<file path="src/rtl/jtag_bb_sched.sv">
// Round-robin arbiter and launch sequencer sharing one JTAG bit-banger between host and trigger.
// Optional watchdog abort enabled by defining JTAG_SCHED_TIMEOUT_EN.
module jtag_bb_sched #(
  parameter int pPATTERN_WIDTH = 16,
  parameter int pGAP           = 8,
  parameter int pTIMEOUT_W     = 24
) (
  input  logic                      clk,
  input  logic                      reset,
  input  logic [1:0]                req,
  input  logic [pPATTERN_WIDTH-1:0] pattern0,
  input  logic [pPATTERN_WIDTH-1:0] pattern1,
  output logic [1:0]                ack,
  output logic [1:0]                grant,
  output logic                      err,
  input  logic                      err_clr,
  output logic [pPATTERN_WIDTH-1:0] bb_pattern,
  output logic                      bb_go,
  output logic                      bb_reset,
  input  logic                      bb_busy,
  input  logic                      bb_done
);

  typedef enum logic [2:0] {
    S_IDLE, S_LOAD, S_LAUNCH, S_RUN, S_GAP, S_ABORT
  } state_t;

  state_t                    r_state, w_state_nxt;
  logic                      r_owner, w_owner_nxt;   // 0 = host, 1 = trigger
  logic                      r_last, w_last_nxt;
  logic [1:0]                r_grant, w_grant_nxt;
  logic [1:0]                r_ack, w_ack_nxt;
  logic [pPATTERN_WIDTH-1:0] r_pattern, w_pattern_nxt;
  logic                      r_go, w_go_nxt;
  logic                      r_bbrst, w_bbrst_nxt;
  logic                      r_err, w_err_set;
  logic [7:0]                r_gap;
  logic                      w_gap_done;
  logic                      w_wd_fire;
  logic                      w_unused_busy;

  assign w_unused_busy = bb_busy;
  assign w_gap_done    = (r_gap == 8'(pGAP));

`ifdef JTAG_SCHED_TIMEOUT_EN
  localparam logic [pTIMEOUT_W-1:0] WD_LAST = {{(pTIMEOUT_W-1){1'b1}}, 1'b0};
  logic [pTIMEOUT_W-1:0] r_wd;

  // Counter is zeroed as LAUNCH is entered and counts through LAUNCH and RUN;
  // abort is registered on the edge where it reaches all-ones.
  always_ff @(posedge clk) begin
    if (reset)
      r_wd <= '0;
    else if (r_state == S_LOAD)
      r_wd <= '0;
    else if ((r_state == S_LAUNCH || r_state == S_RUN) && r_wd != '1)
      r_wd <= r_wd + 1'b1;
  end

  assign w_wd_fire = (r_state == S_RUN) && (r_wd == WD_LAST);
`else
  assign w_wd_fire = 1'b0;
`endif

  always_comb begin
    w_state_nxt   = r_state;
    w_owner_nxt   = r_owner;
    w_last_nxt    = r_last;
    w_grant_nxt   = r_grant;
    w_ack_nxt     = '0;
    w_pattern_nxt = r_pattern;
    w_go_nxt      = 1'b0;
    w_bbrst_nxt   = 1'b0;
    w_err_set     = 1'b0;
    unique case (r_state)
      S_IDLE: begin
        if (req != 2'b00) begin
          w_owner_nxt = (req == 2'b11) ? ~r_last : req[1];
          w_state_nxt = S_LOAD;
        end
      end
      S_LOAD: begin
        w_pattern_nxt = r_owner ? pattern1 : pattern0;
        w_grant_nxt   = r_owner ? 2'b10 : 2'b01;
        w_go_nxt      = 1'b1;
        w_state_nxt   = S_LAUNCH;
      end
      S_LAUNCH: w_state_nxt = S_RUN;
      S_RUN: begin
        if (bb_done) begin
          w_ack_nxt   = r_grant;
          w_last_nxt  = r_owner;
          w_grant_nxt = '0;
          w_state_nxt = S_GAP;
        end else if (w_wd_fire) begin
          w_ack_nxt   = r_grant;
          w_bbrst_nxt = 1'b1;
          w_err_set   = 1'b1;
          w_grant_nxt = '0;
          w_state_nxt = S_ABORT;
        end
      end
      S_GAP:   if (w_gap_done) w_state_nxt = S_IDLE;
      S_ABORT: w_state_nxt = S_GAP;
      default: w_state_nxt = S_IDLE;
    endcase
  end

  always_ff @(posedge clk) begin
    if (reset) begin
      r_state   <= S_IDLE;
      r_owner   <= 1'b0;
      r_last    <= 1'b1;
      r_grant   <= '0;
      r_ack     <= '0;
      r_pattern <= '0;
      r_go      <= 1'b0;
      r_bbrst   <= 1'b0;
      r_err     <= 1'b0;
      r_gap     <= '0;
    end else begin
      r_state   <= w_state_nxt;
      r_owner   <= w_owner_nxt;
      r_last    <= w_last_nxt;
      r_grant   <= w_grant_nxt;
      r_ack     <= w_ack_nxt;
      r_pattern <= w_pattern_nxt;
      r_go      <= w_go_nxt;
      r_bbrst   <= w_bbrst_nxt;
      r_err     <= w_err_set | (r_err & ~err_clr);
      r_gap     <= (r_state == S_GAP) ? r_gap + 8'd1 : '0;
    end
  end

  assign ack        = r_ack;
  assign grant      = r_grant;
  assign err        = r_err;
  assign bb_pattern = r_pattern;
  assign bb_go      = r_go;
  assign bb_reset   = r_bbrst;

endmodule

</file>
<file path="config.mk">
export PLATFORM = ihp-sg13g2
export DESIGN_NAME = jtag_bb_sched
export DESIGN_NICKNAME = d
export VERILOG_FILES = /design/src/rtl/jtag_bb_sched.sv
export SDC_FILE = /design/constraint.sdc
export NUM_CORES = 1
export LEC_CHECK = 0
export BUFFER_PORTS_ARGS = -buffer_cell sg13g2_buf_2
export CAP_MARGIN = 30
export CORE_MARGIN = 20
export CORE_UTILIZATION = 40
export DETAILED_ROUTE_END_ITERATION = 16
export GPL_ROUTABILITY_DRIVEN = 0
export GPL_TIMING_DRIVEN = 0
export HOLD_SLACK_MARGIN = 0.08
export MAX_ROUTING_LAYER = Metal4
export SYNTH_ARGS = -nofsm -noshare
export SYNTH_HDL_FRONTEND = slang
export SYNTH_SLANG_ARGS = --single-unit
</file>
<file path="constraint.sdc">
create_clock -name clk -period 1 [get_ports clk]
set_input_delay 0.15 -clock clk [delete_from_list [all_inputs] [get_ports clk]]
set_output_delay 0.15 -clock clk [all_outputs]
set_load 0.1 [all_outputs]
</file>
==> results of run 1 <==
## where the power goes
| part | internal [mW] | switching [mW] | total (mW) |
|---|---|---|---|
| clock | 0.345 | 0.345 | 0.690 |
| combinational | 0.319 | 0.546 | 0.864 |
| sequential | 2.02 | 0.0344 | 2.05 |
| total | 2.68 | 0.925 | 3.61 |
## worst register-to-register path, stage by stage (launching register included)
cell and delay (ns):
sg13g2_dfrbpq_2 0.22, sg13g2_buf_16 0.09, sg13g2_buf_8 0.07, sg13g2_buf_16 0.07, sg13g2_mux2_1 0.17, sg13g2_nor3_2 0.12
sg13g2_nor3_2 0.06
## layout by cell type (no fill, tap or decap)
cell	n
sg13g2_a21oi_1	22
sg13g2_inv_2	1
sg13g2_nor2_1	7
sg13g2_or3_1	3
sg13g2_buf_2	65
sg13g2_nand3b_1	2
sg13g2_buf_4	14
sg13g2_buf_1	9
sg13g2_nor2b_1	2
sg13g2_nand3_1	6
sg13g2_xnor2_1	2
sg13g2_nor4_1	1
sg13g2_tielo	1
sg13g2_dlygate4sd3_1	1
sg13g2_a21o_1	2
sg13g2_nand2b_2	1
sg13g2_and2_1	3
sg13g2_nand2_1	4
sg13g2_and3_1	1
sg13g2_mux2_1	16
sg13g2_nor3_1	29
sg13g2_dfrbpq_2	3
sg13g2_nor3_2	8
sg13g2_buf_8	7
sg13g2_nand4_1	2
sg13g2_xor2_1	2
sg13g2_dfrbpq_1	32
sg13g2_buf_16	2
sg13g2_and4_1	1
sg13g2_inv_1	8
sg13g2_tiehi	35
sg13g2_o21ai_1	8
sg13g2_nand2b_1	4
sg13g2_nor2b_2	1
sg13g2_or2_1	1
## cells in the mapped netlist (2+ instances only)
| library cell | count | area (um^2) |
|---|---|---|
| sg13g2_buf_8 | 6 | 142 |
| sg13g2_mux2_1 | 16 | 290 |
| sg13g2_nand2_1 | 4 | 29.0 |
| sg13g2_o21ai_1 | 8 | 72.6 |
| sg13g2_a21o_1 | 2 | 25.4 |
| sg13g2_a21oi_1 | 22 | 200 |
| sg13g2_and2_1 | 3 | 27.2 |
| sg13g2_xor2_1 | 2 | 29.0 |
| sg13g2_nand3b_1 | 2 | 25.4 |
| sg13g2_nand4_1 | 2 | 21.8 |
| sg13g2_buf_2 | 3 | 27.2 |
| sg13g2_dfrbpq_1 | 35 | 1710 |
| sg13g2_nor2_1 | 7 | 50.8 |
| sg13g2_inv_1 | 3 | 16.3 |
| sg13g2_buf_1 | 5 | 36.3 |
| sg13g2_nor2b_1 | 2 | 18.1 |
| sg13g2_or3_1 | 3 | 38.1 |
| sg13g2_nor3_1 | 37 | 336 |
| sg13g2_nand2b_1 | 4 | 36.3 |
| sg13g2_nand3_1 | 6 | 54.4 |
| sg13g2_xnor2_1 | 2 | 29.0 |
## per-stage QoR
stage	TNS, ns	cells	cell area [um^2]	hold slack, ns	setup WS (ns)
2_1_floorplan	0	218	3580	0.205	0.204
3_3_place_gp	0	276	4100	0.259	0.129
3_5_place_dp	-2.91	290	4200	0.271	-0.315
4_1_cts	0	306	4460	0.0971	0.000500
5_1_grt	0	306	4580	0.107	0.00757
6_report	0	306	4580	0.110	0.0727
## sequential cells by signal, summed over array words and instances (netlist names)
| register | flops |
|---|---|
| bb_go | 1 |
| r_gap | 8 |
| grant | 2 |
| err | 1 |
| r_state | 3 |
| r_owner | 1 |
| ack | 2 |
| bb_pattern | 16 |
| r_last | 1 |
## worst min-delay path by stage
| stage | start | to | slack (ns) | cells past startpoint |
|---|---|---|---|---|
| 6_report | req[1] | r_owner$_SDFFE_PP0P_ | 0.11 | 3 |
| 4_1_cts | req[1] | r_owner$_SDFFE_PP0P_ | 0.1 | 3 |
| 2_1_floorplan | err_clr | err$_SDFF_PP0_ | 0.20 | 1 |
| 3_3_place_gp | err$_SDFF_PP0_ | err$_SDFF_PP0_ | 0.26 | 2 |
| 3_5_place_dp | err$_SDFF_PP0_ | err$_SDFF_PP0_ | 0.27 | 2 |
| 5_1_grt | req[1] | r_owner$_SDFFE_PP0P_ | 0.11 | 3 |
## final cells by class
class / count / area, um^2
repair buffers: 75 / 804
multi-input cells: 128 / 1420
inverters: 4 / 23.6
tie cells: 36 / 261
fillers: 442 / 3310
clock inverters: 5 / 27.2
flip-flops and latches: 35 / 1720
clock buffers: 9 / 131
plain buffers: 14 / 196
## cell families after synthesis
family          after synthesis  synth area share (%)
compound gates               32                  8.94
xor+xnor                      4                  1.74
buf+inv                      19                  7.30
flops                        35                  51.5
mux                          16                  8.72
other cells                   2                 0.436
simple gates                 76                  21.4
## per-layer routing
layer	GRT usage [%]	share of wire [%]	vias up
Metal1	-	-	882
Metal2	14.5	52	725
Metal3	9.59	46	18
Metal4	0	1.4	0
Metal5	-	0	-
## repair_timing
action | in CTS | in global routing
setup buffers | 1 | 1
hold buffers | 1 | 0
endpoints found under the setup margin | 22 | 15
cloned | 0 | 0
endpoints found under the hold margin | 1 | 0
pin swaps | 1 | 4
resized for setup | 20 | 17
==> flow_results.org, run 1 <==
** Worst setup path
- Largest fanout of any net on the critical path :: 8
- The number of cells on the worst reg-to-reg path is 6.
- Data arrives at the worst endpoint at 1.03 ns.
- Count of cell instances traversed by the critical path :: 6
- The worst setup path is captured at a flip-flop.
- In this run the worst setup path terminates at bb_pattern[6]$_SDFFE_PP0P_.
- Critical path's slowest cell :: sg13g2_dfrbpq_2
- Worst path buffer plus inverter count :: 3
- In this run the register-to-register setup slack is 0.07 ns.
- The worst register-to-register path ends at bb_pattern[6]$_SDFFE_PP0P_.
- Cell breakdown of the critical path :: buf_16 > buf_8 > buf_16 > mux2_1 > nor3_2 > nor3_2
- The critical path starts at r_owner$_SDFFE_PP0P_.
- By startpoint and endpoint, the worst setup path is classified as flip-flop to flip-flop.
- Kind of launch point of the worst setup path :: flip-flop
- Max incr delay on CP :: 0.22 ns
- Startpoint of the worst-slack reg-to-reg timing path :: r_owner$_SDFFE_PP0P_
- Top cell family by delay on the critical path :: buffers and inverters
- For the worst setup path, the data required time is 1.10 ns.

** Timing
- Tmin final :: 0.927 ns
- Across the routed clock network, the largest skew measured is 0.00220 ns.
- Setup repair after global routing left no endpoint under its margin.
- The worst pin sits at a relative slew slack of between 90% and 100%.
- Hold Vio Cnt, Final :: 0
- Fin. max-slew vios :: 0
- Pins over their fanout limit :: 0
- Max Freq :: 1.08 GHz
- Setup violations remaining at the end of the flow were counted as 0.
- The worst path uses between 90% and 100% of the clock period.
- At the pin with the least slew margin, the transition time is 0.240 ns.

** Run
- Number of violations of the max-capacitance limit :: 0

** Layout
- Area growth from synthesis to layout :: 37.5%
- Fraction of final layout cells with drive strength greater than 1 :: roughly 33%
- 0 antenna diodes ended up in the layout.
- Post-layout utilization of the core :: 58.0%
- Final nets :: 342

** Route
- The routed design has 7140 um of wire.
- Total Metal4 wirelength after detailed routing :: around 100 um
- The count of nets left with antenna violations once routing finished came out at 0.
- For this block, wires on Metal2 add up to 3740 um.
- Total DRC errors in the routed layout :: 0
- Via count :: 1,625
- Before antenna repair, the detailed router went through 4 iterations.
- The detailed router finished its first iteration with between 70 and 80 violations.
- Wire per inst :: 23.3 um
- Dividing the detail-routed via count by the number of cells gives 5.31.
- Total Metal3 wirelength after detailed routing :: 3290 um

** Floorplanning
- Die area :: 0.0172 mm^2
- Number of well-tap cells placed :: 0
- Core Rows :: 23
- The initial utilization of the core area, before any placement, comes to 42.2%.
- Die height :: 131 um
- The core region is 0.00789 mm^2.
- I/O pin count :: 62
- Measured along the x axis, the die boundary spans between 100 and 150 um.

** Place
- The count of buffers added on input and output ports is just under 60.
- Once detailed placement completed, the half-perimeter wirelength came to roughly 5500 um.

** Clock tree
- For this design, the sink count on the clock tree is 35.
- After clock tree synthesis, the clock-pin slew on the worst setup and hold paths is 0.04 ns.
- The tree is rooted in a sg13g2_buf_4.
- Clock tree from TritonCTS :: built
- Largest buffer count on any clock path :: 2
- Insertion delay of the later-clocked pin in the worst-skew pair :: ~0.22 ns
- The H-tree generated during clock tree synthesis spans 3 levels.
- Buffers inserted during clock tree synthesis total 9.

** Pwr
- Overall power :: between 3 and 4 mW
- Across the VDD grid, the largest voltage drop is 5.69 mV.
- In this run the static leakage power is 231 nW.
- Power spread over the standard cell area amounts to 788 mW/mm^2.

** Synthesis
- Primary flip-flop cell chosen by synthesis mapping :: sg13g2_dfrbpq_1
- Averaged over all synthesized cells, the footprint is roughly 18 um^2.
- Number of instances in the synthesized netlist :: approximately 180
- Distinct cell type count of the synthesized netlist :: 31
- Total of flip-flops plus latches after synthesis :: 35
- The mapped netlist covers 0.00333 mm^2.
- Fraction of the yosys area taken by sequential cells :: 51.5%
- For this run, the number of Yosys warnings is 1.

** Global routing
- Global-route total usage across every layer :: 8.20%
- Antenna violations before repair :: 0
- Entering global routing, the biggest net connects 9 pins.
- Vias in the first global route :: 1,762
- Leftover overflow at the end of global routing :: 0
- The first global-routing pass estimated between 10,000 and 15,000 um of wire.

** Hold path
- Class of the worst hold path :: input port to flip-flop

** Status
- Status :: finished, final reports clean
Note: power is estimated with default switching activity, not from simulation.
==> run 2: changes to the inputs <==
Settings changed: MAX_ROUTING_LAYER Metal4 to unset.
==> run 2 against run 1 <==
Via count down 0.80%; critical path type unchanged; maximum frequency up 0.80%; highest routed layer unchanged; critical path depth is 1 higher; cell count did not move; combinational power decreased by 0.8%; flip-flop and latch count unchanged; clock power about the same; core utilization down 0.18 points; global-route usage fell by 2.3 points.
==> flow_results.org, run 2 (synthesized netlist as in run 1, its figures left out) <==
** Pwr
- The net load switching power is 0.917 mW (-0.87%).
- Overall power :: 3.60 mW (-0.26%)
- Internal power component :: 2.68 mW (about the same)
- Power per standard cell area :: 788 mW/mm^2 (about the same)
- The maximum ir drop on the vdd rail came to 5.69 mV (about the same).
- The total leakage power came to 232 nW (+0.44%).
- The combinational share of power came to 23.8% (-0.2 points).
- The fraction of power spent switching nets is 25.5% (-0.16 points).
- Sequential fraction of design power :: 57.0% (about the same)
- The power share of the clock group is 19.1% (about the same).

** Timing
- The actual slew at the worst max-slew pin was 0.228 ns (-0.0114 ns).
- The final setup skew came to 0.00212 ns (-0.0000832 ns).
- Tmin final :: 0.920 ns (-0.00737 ns)
- Final Setup Violations :: 0 (unchanged)
- Max Freq :: 1.09 GHz (+0.80%)
- The number of pins exceeding their max-slew limit in the final report was 0 (unchanged).
- Hold Vio Cnt, Final :: 0 (unchanged)
- Setup repair after global routing left no endpoint under its margin.
- The number of max-fanout violations in the final report was 0 (unchanged).
- The final critical-path share of the clock period came to 92.0% (-0.74 points).
- Worst max-slew margin expressed relative to the limit :: 90.9% (+0.46 points)

** Floorplanning
- The floorplan die height came to 131 um (unchanged).
- Core region area :: 0.00789 mm^2 (unchanged)
- Number of well-tap cells placed :: 0 (unchanged)
- The initial core utilization was 42.2% (unchanged).
- The number of top-level pins is 62 (unchanged).
- Die area :: 0.0172 mm^2 (unchanged)
- Core Rows :: 23 (unchanged)
- The overall die width is 131 um (unchanged).

** Worst setup path
- STA classifies the critical path endpoint as a flip-flop.
- Kind of launch point of the worst setup path :: flip-flop
- The signal arrival time at the worst endpoint was 1.01 ns (-0.02 ns).
- Data required time at the worst endpoint :: 1.09 ns (about the same)
- Largest fanout of any net on the critical path :: 8 (unchanged)
- The setup slack of the worst register-to-register path came to 0.08 ns (about the same).
- The worst setup path is of the flip-flop to flip-flop kind.

** Clock tree
- The clock network latency to the later pin of the worst-skew pair was 0.23 ns (about the same).
- The maximum root-to-sink buffer count is 2 (unchanged).
- The clock input transition at the sequential cells of the worst setup and hold paths is 0.04 ns (about the same).
- Total CTS buffers :: 9 (unchanged)
- The clock net sink count is 35 (unchanged).
- The H-tree depth was 3 (unchanged).
- The tree is rooted in a sg13g2_buf_4.
- TritonCTS built the clock tree.

** Place
- The number of port buffers was 58 (unchanged).
- The placed wire-length estimate after detailed placement is 5520 um (unchanged).

** Route
- The Metal4 routed wirelength was 131 um (+28%).
- The detailed-route wire length per cell was 23.2 um (-0.35%).
- Metal2 routed wirelength after detailed routing :: 3710 um (-0.77%)
- Total Metal3 wirelength after detailed routing :: 3270 um (-0.79%)
- The starting DRC count in detailed routing came to 71 (-2.7%).
- The number of detailed-route iterations in the first pass is 4 (unchanged).
- The aggregate routed wire length was 7110 um (-0.35%).
- Total DRC errors in the routed layout :: 0 (unchanged)
- ANT nets after route :: 0 (unchanged)
- Via count :: 1,612 (-0.80%)
- Via density per instance :: 5.27 (-0.80%)

** Status
- Status :: finished, final reports clean

** Global routing
- The first-pass GRT wire length is 11,100 um (-0.26%).
- The initial antenna violation count came to 0 (unchanged).
- The pin count of the biggest net entering global routing is 9 (unchanged).
- The number of global-route vias before repair was 1,746 (-0.91%).
- Leftover overflow at the end of global routing :: 0 (unchanged)
- The aggregate global-route resource usage was 5.91% (-2.3 points).

** Layout
- Area growth from synthesis to layout :: 37.1%
- Final nets :: 342 (unchanged)
- The final cell utilization of the core was 57.9% (-0.18 points).
- Commonest non-fill, non-tap cell in the layout :: sg13g2_buf_2
- The total area of sequential cells is 0.00172 mm^2 (unchanged).
- Fraction of final layout cells with drive strength greater than 1 :: 32.7% (-0.65 points)
- The number of antenna repair diodes is 0 (unchanged).
- Filler cell count in the final layout :: 441 (-0.23%)
- The combined area of the multi-input logic cells came to 0.00140 mm^2 (-1.0%).
- Commonest cells after routing, fill and taps aside :: sg13g2_buf_2 (65), sg13g2_tiehi (35), sg13g2_dfrbpq_1 (32), sg13g2_nor3_1 (31), sg13g2_a21oi_1 (22)
- Flip-flop count of the largest register after layout :: 16 (unchanged)

** Run
- The max-cap violation count was 0 (unchanged).

** Hold path
- Class of the worst hold path :: input port to flip-flop
## run 2: cell types whose count changed in the layout (fill, tap and decap cells not counted)
cell,previous run,this run
sg13g2_nor3_1,29,31
sg13g2_nor3_2,8,6
## run 2: power by group through the flow
| stage | Combinational, mW | Clock (mW) | Sequential [mW] |
|---|---|---|---|
| floorplan | 0.302 | 0 | 2.36 |
| global placement | 0.760 | 0 | 2.07 |
| detailed placement | 0.786 | 0 | 2.07 |
| CTS | 0.820 | 0.712 | 2.05 |
| global route | 0.914 | 0.768 | 2.06 |
| finish | 0.857 | 0.688 | 2.05 |
## run 2: repair_timing
item,CTS,global route
pin swaps,1,4
hold buffers,1,0
endpoints found under the setup margin,22,15
setup buffers,1,1
resized for setup,20,15
endpoints found under the hold margin,1,0
## run 2: final timing paths
| kind | start | to | depth (start not counted) |
|---|---|---|---|
| worst max-delay path | r_state[1]$_SDFFE_PP0P_ | bb_pattern[3]$_SDFFE_PP0P_ | 7 |
| worst min-delay path | req[1] | r_owner$_SDFFE_PP0P_ | 3 |
| worst max register to register | r_state[1]$_SDFFE_PP0P_ | bb_pattern[3]$_SDFFE_PP0P_ | 7 |
| worst min register to register | err$_SDFF_PP0_ | err$_SDFF_PP0_ | 2 |
## run 2: final cells by class
cell class	instances	area share (%)
Buffer	14	4.29
Timing Repair Buffer	75	17.6
Clock inverter	5	0.596
Multi-Input combinational cell	128	30.7
Inverter	4	0.517
Tie cell	36	5.73
Sequential cell	35	37.7
Clock buffer	9	2.86
## run 2: through the flow
| stage | setup TNS (ns) | worst slack [ns] | hold WS, ns | instances | cell area [um^2] |
|---|---|---|---|---|---|
| finish | 0 | 0.0801 | 0.109 | 306 | 4560 |
| global route | 0 | 0.00781 | 0.105 | 306 | 4560 |
| CTS | 0 | 0.000500 | 0.0971 | 306 | 4460 |
| detailed placement | -2.91 | -0.315 | 0.271 | 290 | 4200 |
| global placement | 0 | 0.129 | 0.259 | 276 | 4100 |
| floorplan | 0 | 0.204 | 0.205 | 218 | 3580 |
## run 2: critical path, cell delays in order, from the launching register on
cell	delay (ns)
sg13g2_dfrbpq_1	0.18
sg13g2_buf_8	0.08
sg13g2_inv_2	0.03
sg13g2_buf_4	0.11
sg13g2_buf_8	0.08
sg13g2_buf_2	0.12
sg13g2_a21oi_1	0.08
sg13g2_nor3_1	0.10
## run 2: per-layer routing
layer	global-route usage [%]	share of wire, %	vias to the layer above
Metal1	-	-	879
Metal2	14.8	52	719
Metal3	9.47	46	14
Metal4	0	1.8	0
Metal5	0	0	-
==> run 3: changes to the inputs <==
Settings changed: PLACE_DENSITY set to 0.67.
Clock period 1 ns to 0.8 ns, I/O delays scaled along.
==> run 3 against run 2 <==
The run now ends with setup timing unresolved; critical endpoint is now bb_pattern[15]$_SDFFE_PP0P_; flip-flop and latch count unchanged; largest cell class unchanged; via count up 8.9%; largest power group unchanged; combinational power up 58%.
==> flow_results.org, run 3 (synthesized netlist as in run 1, its figures left out) <==
** Worst setup path
- The data required time at the worst endpoint is 0.91 ns (-0.18 ns).
- Register-to-Register Path Depth :: 7 (unchanged)
- The largest fanout on the critical path was 8 (unchanged).
- Kind of launch point of the worst setup path :: flip-flop
- The worst register-to-register path ends at bb_pattern[15]$_SDFFE_PP0P_.
- Crit path DAT :: 1.01 ns (about the same)
- Setup slack of the worst register-to-register path :: -0.1 ns (-0.18 ns)
- Nature of the critical path endpoint :: flip-flop
- Following the worst setup path forward leads to its endpoint at bb_pattern[15]$_SDFFE_PP0P_.
- The startpoint identified for the worst register-to-register timing path is r_owner$_SDFFE_PP0P_.
- Startpoint of the most critical setup path :: r_owner$_SDFFE_PP0P_
- Setup CP Type :: flip-flop to flip-flop

** Route
- The detailed-route DRC error count came to 0 (unchanged).
- The starting DRC count in detailed routing came to 110 (+55%).
- The total via count after detailed routing was 1,755 (+8.9%).
- The aggregate routed wire length was 7890 um (+11%).
- The detailed-route vias per instance was 5.35 (+1.6%).
- ANT nets after route :: 0 (unchanged)
- The number of detailed-route iterations in the first pass came to 4 (unchanged).
- The detailed-route wire length per cell was 24.0 um (+3.4%).

** Layout
- Non-filler instance count after layout :: 328 (+7.2%)
- The number of flip-flops in the largest register is 16 (unchanged).
- Commonest non-fill, non-tap cell in the layout :: sg13g2_buf_2
- From synthesis to final layout, the design area changed by 57.5%.
- In the layout the commonest cells are sg13g2_buf_2 (52), sg13g2_tiehi (35), sg13g2_dfrbpq_1 (28), sg13g2_nor3_2 (25), sg13g2_buf_4 (25).
- Filler cell count in the final layout :: 368 (-17%)
- The post-layout net count came to 364 (+6.4%).
- Fraction of final layout cells with drive strength greater than 1 :: 42.7% (+10 points)
- Post-layout utilization of the core :: 66.5% (+8.6 points)
- Antenna diode instance count :: 0 (unchanged)

** Global routing
- The final global-route overflow total is 0 (unchanged).
- Wire length of the first global-routing pass :: 11,500 um (+3.8%)
- Pin count of the biggest net entering global routing :: 9 (unchanged)
- The initial antenna violation count is 0 (unchanged).
- The aggregate global-route resource usage is 6.20% (+0.29 points).
- The number of global-route vias before repair was 1,790 (+2.5%).

** Clock tree
- Insertion delay of the later-clocked pin in the worst-skew pair :: 0.23 ns (about the same)
- Total CTS buffers :: 9 (unchanged)
- TritonCTS built the clock tree.
- Largest buffer count on any clock path :: 2 (unchanged)
- CTS Root Cell :: sg13g2_buf_4
- Clock-pin transition on the worst setup and hold timing paths :: 0.04 ns (about the same)
- Clock Sinks :: 35 (unchanged)
- The H-tree depth was 3 (unchanged).

** Floorplanning
- Core Rows :: 23 (unchanged)
- The area of the die is 0.0172 mm^2 (unchanged).
- Number of well-tap cells placed :: 0 (unchanged)
- The overall die width was 131 um (unchanged).
- Die height :: 131 um (unchanged)
- I/O pin count :: 62 (unchanged)
- The area of the placeable core was 0.00789 mm^2 (unchanged).
- The initial core utilization came to 42.2% (unchanged).

** Pwr
- Reported leakage power :: 212 nW (-8.6%)
- Overall power :: 4.78 mW (+33%)
- Worst ir drop on vdd :: 9.01 mV (+58%)
- The power density relative to cell area was 912 mW/mm^2 (+16%).

** Timing
- The worst hold margin is 0.131 ns (+0.0212 ns).
- The number of pins exceeding their max-slew limit in the final report is 0 (unchanged).
- Final Setup Violations :: 26 (+26)
- The actual slew at the worst max-slew pin came to 0.224 ns (-0.00449 ns).
- The number of max-fanout violations in the final report came to 0 (unchanged).
- Hold Vio Cnt, Final :: 0 (unchanged)
- Worst max-slew margin expressed relative to the limit :: 91.1% (+0.18 points)
- The maximum clock rate is 1.11 GHz (+2.5%).
- Unrepaired setup endpoints after global routing :: yes
- Crit path setup slack, layout :: -0.0974 ns (-0.178 ns)
- The time the worst path needs with I/O delays and setup was 0.897 ns (-0.0225 ns).
- The final setup skew came to 0.00681 ns (+0.00469 ns).
- Final period util :: 112% (+20 points)

** Place
- The post-place setup slack is -0.519 ns (-0.203 ns).
- The placed wire-length estimate after detailed placement came to 5470 um (-0.90%).
- The number of port buffers is 58 (unchanged).
- The placed cell count came to 290 (unchanged).

** Status
- The checks that failed: setup timing.
- The flow ran to the end, but the final reports show violations.

** Hold path
- The worst hold path belongs to the class input port to flip-flop.

** Run
- Number of violations of the max-capacitance limit :: 0 (unchanged)
-- run 3: metal layers --
| metal | GRT usage, % | wire [um] |
|---|---|---|
| Metal2 | 15.7 | 4290 |
| Metal3 | 9.82 | 3450 |
| Metal4 | 0 | 144 |
| Metal5 | 0 | 0 |
-- run 3: report_power, final --
group,internal [mW],switching [mW],total (mW)
logic,0.585,0.763,1.35
clock network,0.430,0.429,0.859
registers,2.52,0.0519,2.58
-- run 3: layout make-up --
type	count	area [um^2]	share of cell area, %
multi-input combinational	128	1590	30.3
timing repair buffer	98	1220	23.2
inverter	4	23.6	0.450
clock buffer	9	131	2.49
clock inverter	5	27.2	0.519
sequential	35	1730	32.9
buffer	13	267	5.08
tie	36	261	4.98
-- run 3: worst max-delay path, cell delays in order (launching register included) --
cell,delay [ns]
sg13g2_dfrbpq_1,0.19
sg13g2_buf_8,0.08
sg13g2_buf_16,0.07
sg13g2_buf_16,0.06
sg13g2_buf_16,0.07
sg13g2_mux2_1,0.16
sg13g2_nor3_2,0.10
sg13g2_nor3_2,0.05
-- run 3: how the worst min path moves through the flow --
stage | from | endpoint | slack [ns] | cells past startpoint
floorplan | err_clr | err$_SDFF_PP0_ | 0.17 | 1
global placement | err_clr | err$_SDFF_PP0_ | 0.24 | 2
detailed placement | err_clr | err$_SDFF_PP0_ | 0.24 | 2
CTS | req[0] | r_owner$_SDFFE_PP0P_ | 0.12 | 3
global route | req[0] | r_owner$_SDFFE_PP0P_ | 0.14 | 3
finish | req[0] | r_owner$_SDFFE_PP0P_ | 0.13 | 3
-- run 3: through the flow --
step           area [um^2]  setup TNS [ns]
6_report              5250           -1.28
5_1_grt               5250           -2.68
3_5_place_dp          4200           -8.62
3_3_place_gp          4100          -0.713
4_1_cts               4880           -1.19
2_1_floorplan         3580               0
-- run 3: what timing repair did --
action | 4_1_cts | 5_1_grt
hold buffers | 2 | 0
pin swaps | 16 | 12
endpoints found under the setup margin | 33 | 43
hold endpoints to repair | 2 | 0
resized for setup | 66 | 39
setup buffers | 10 | 16
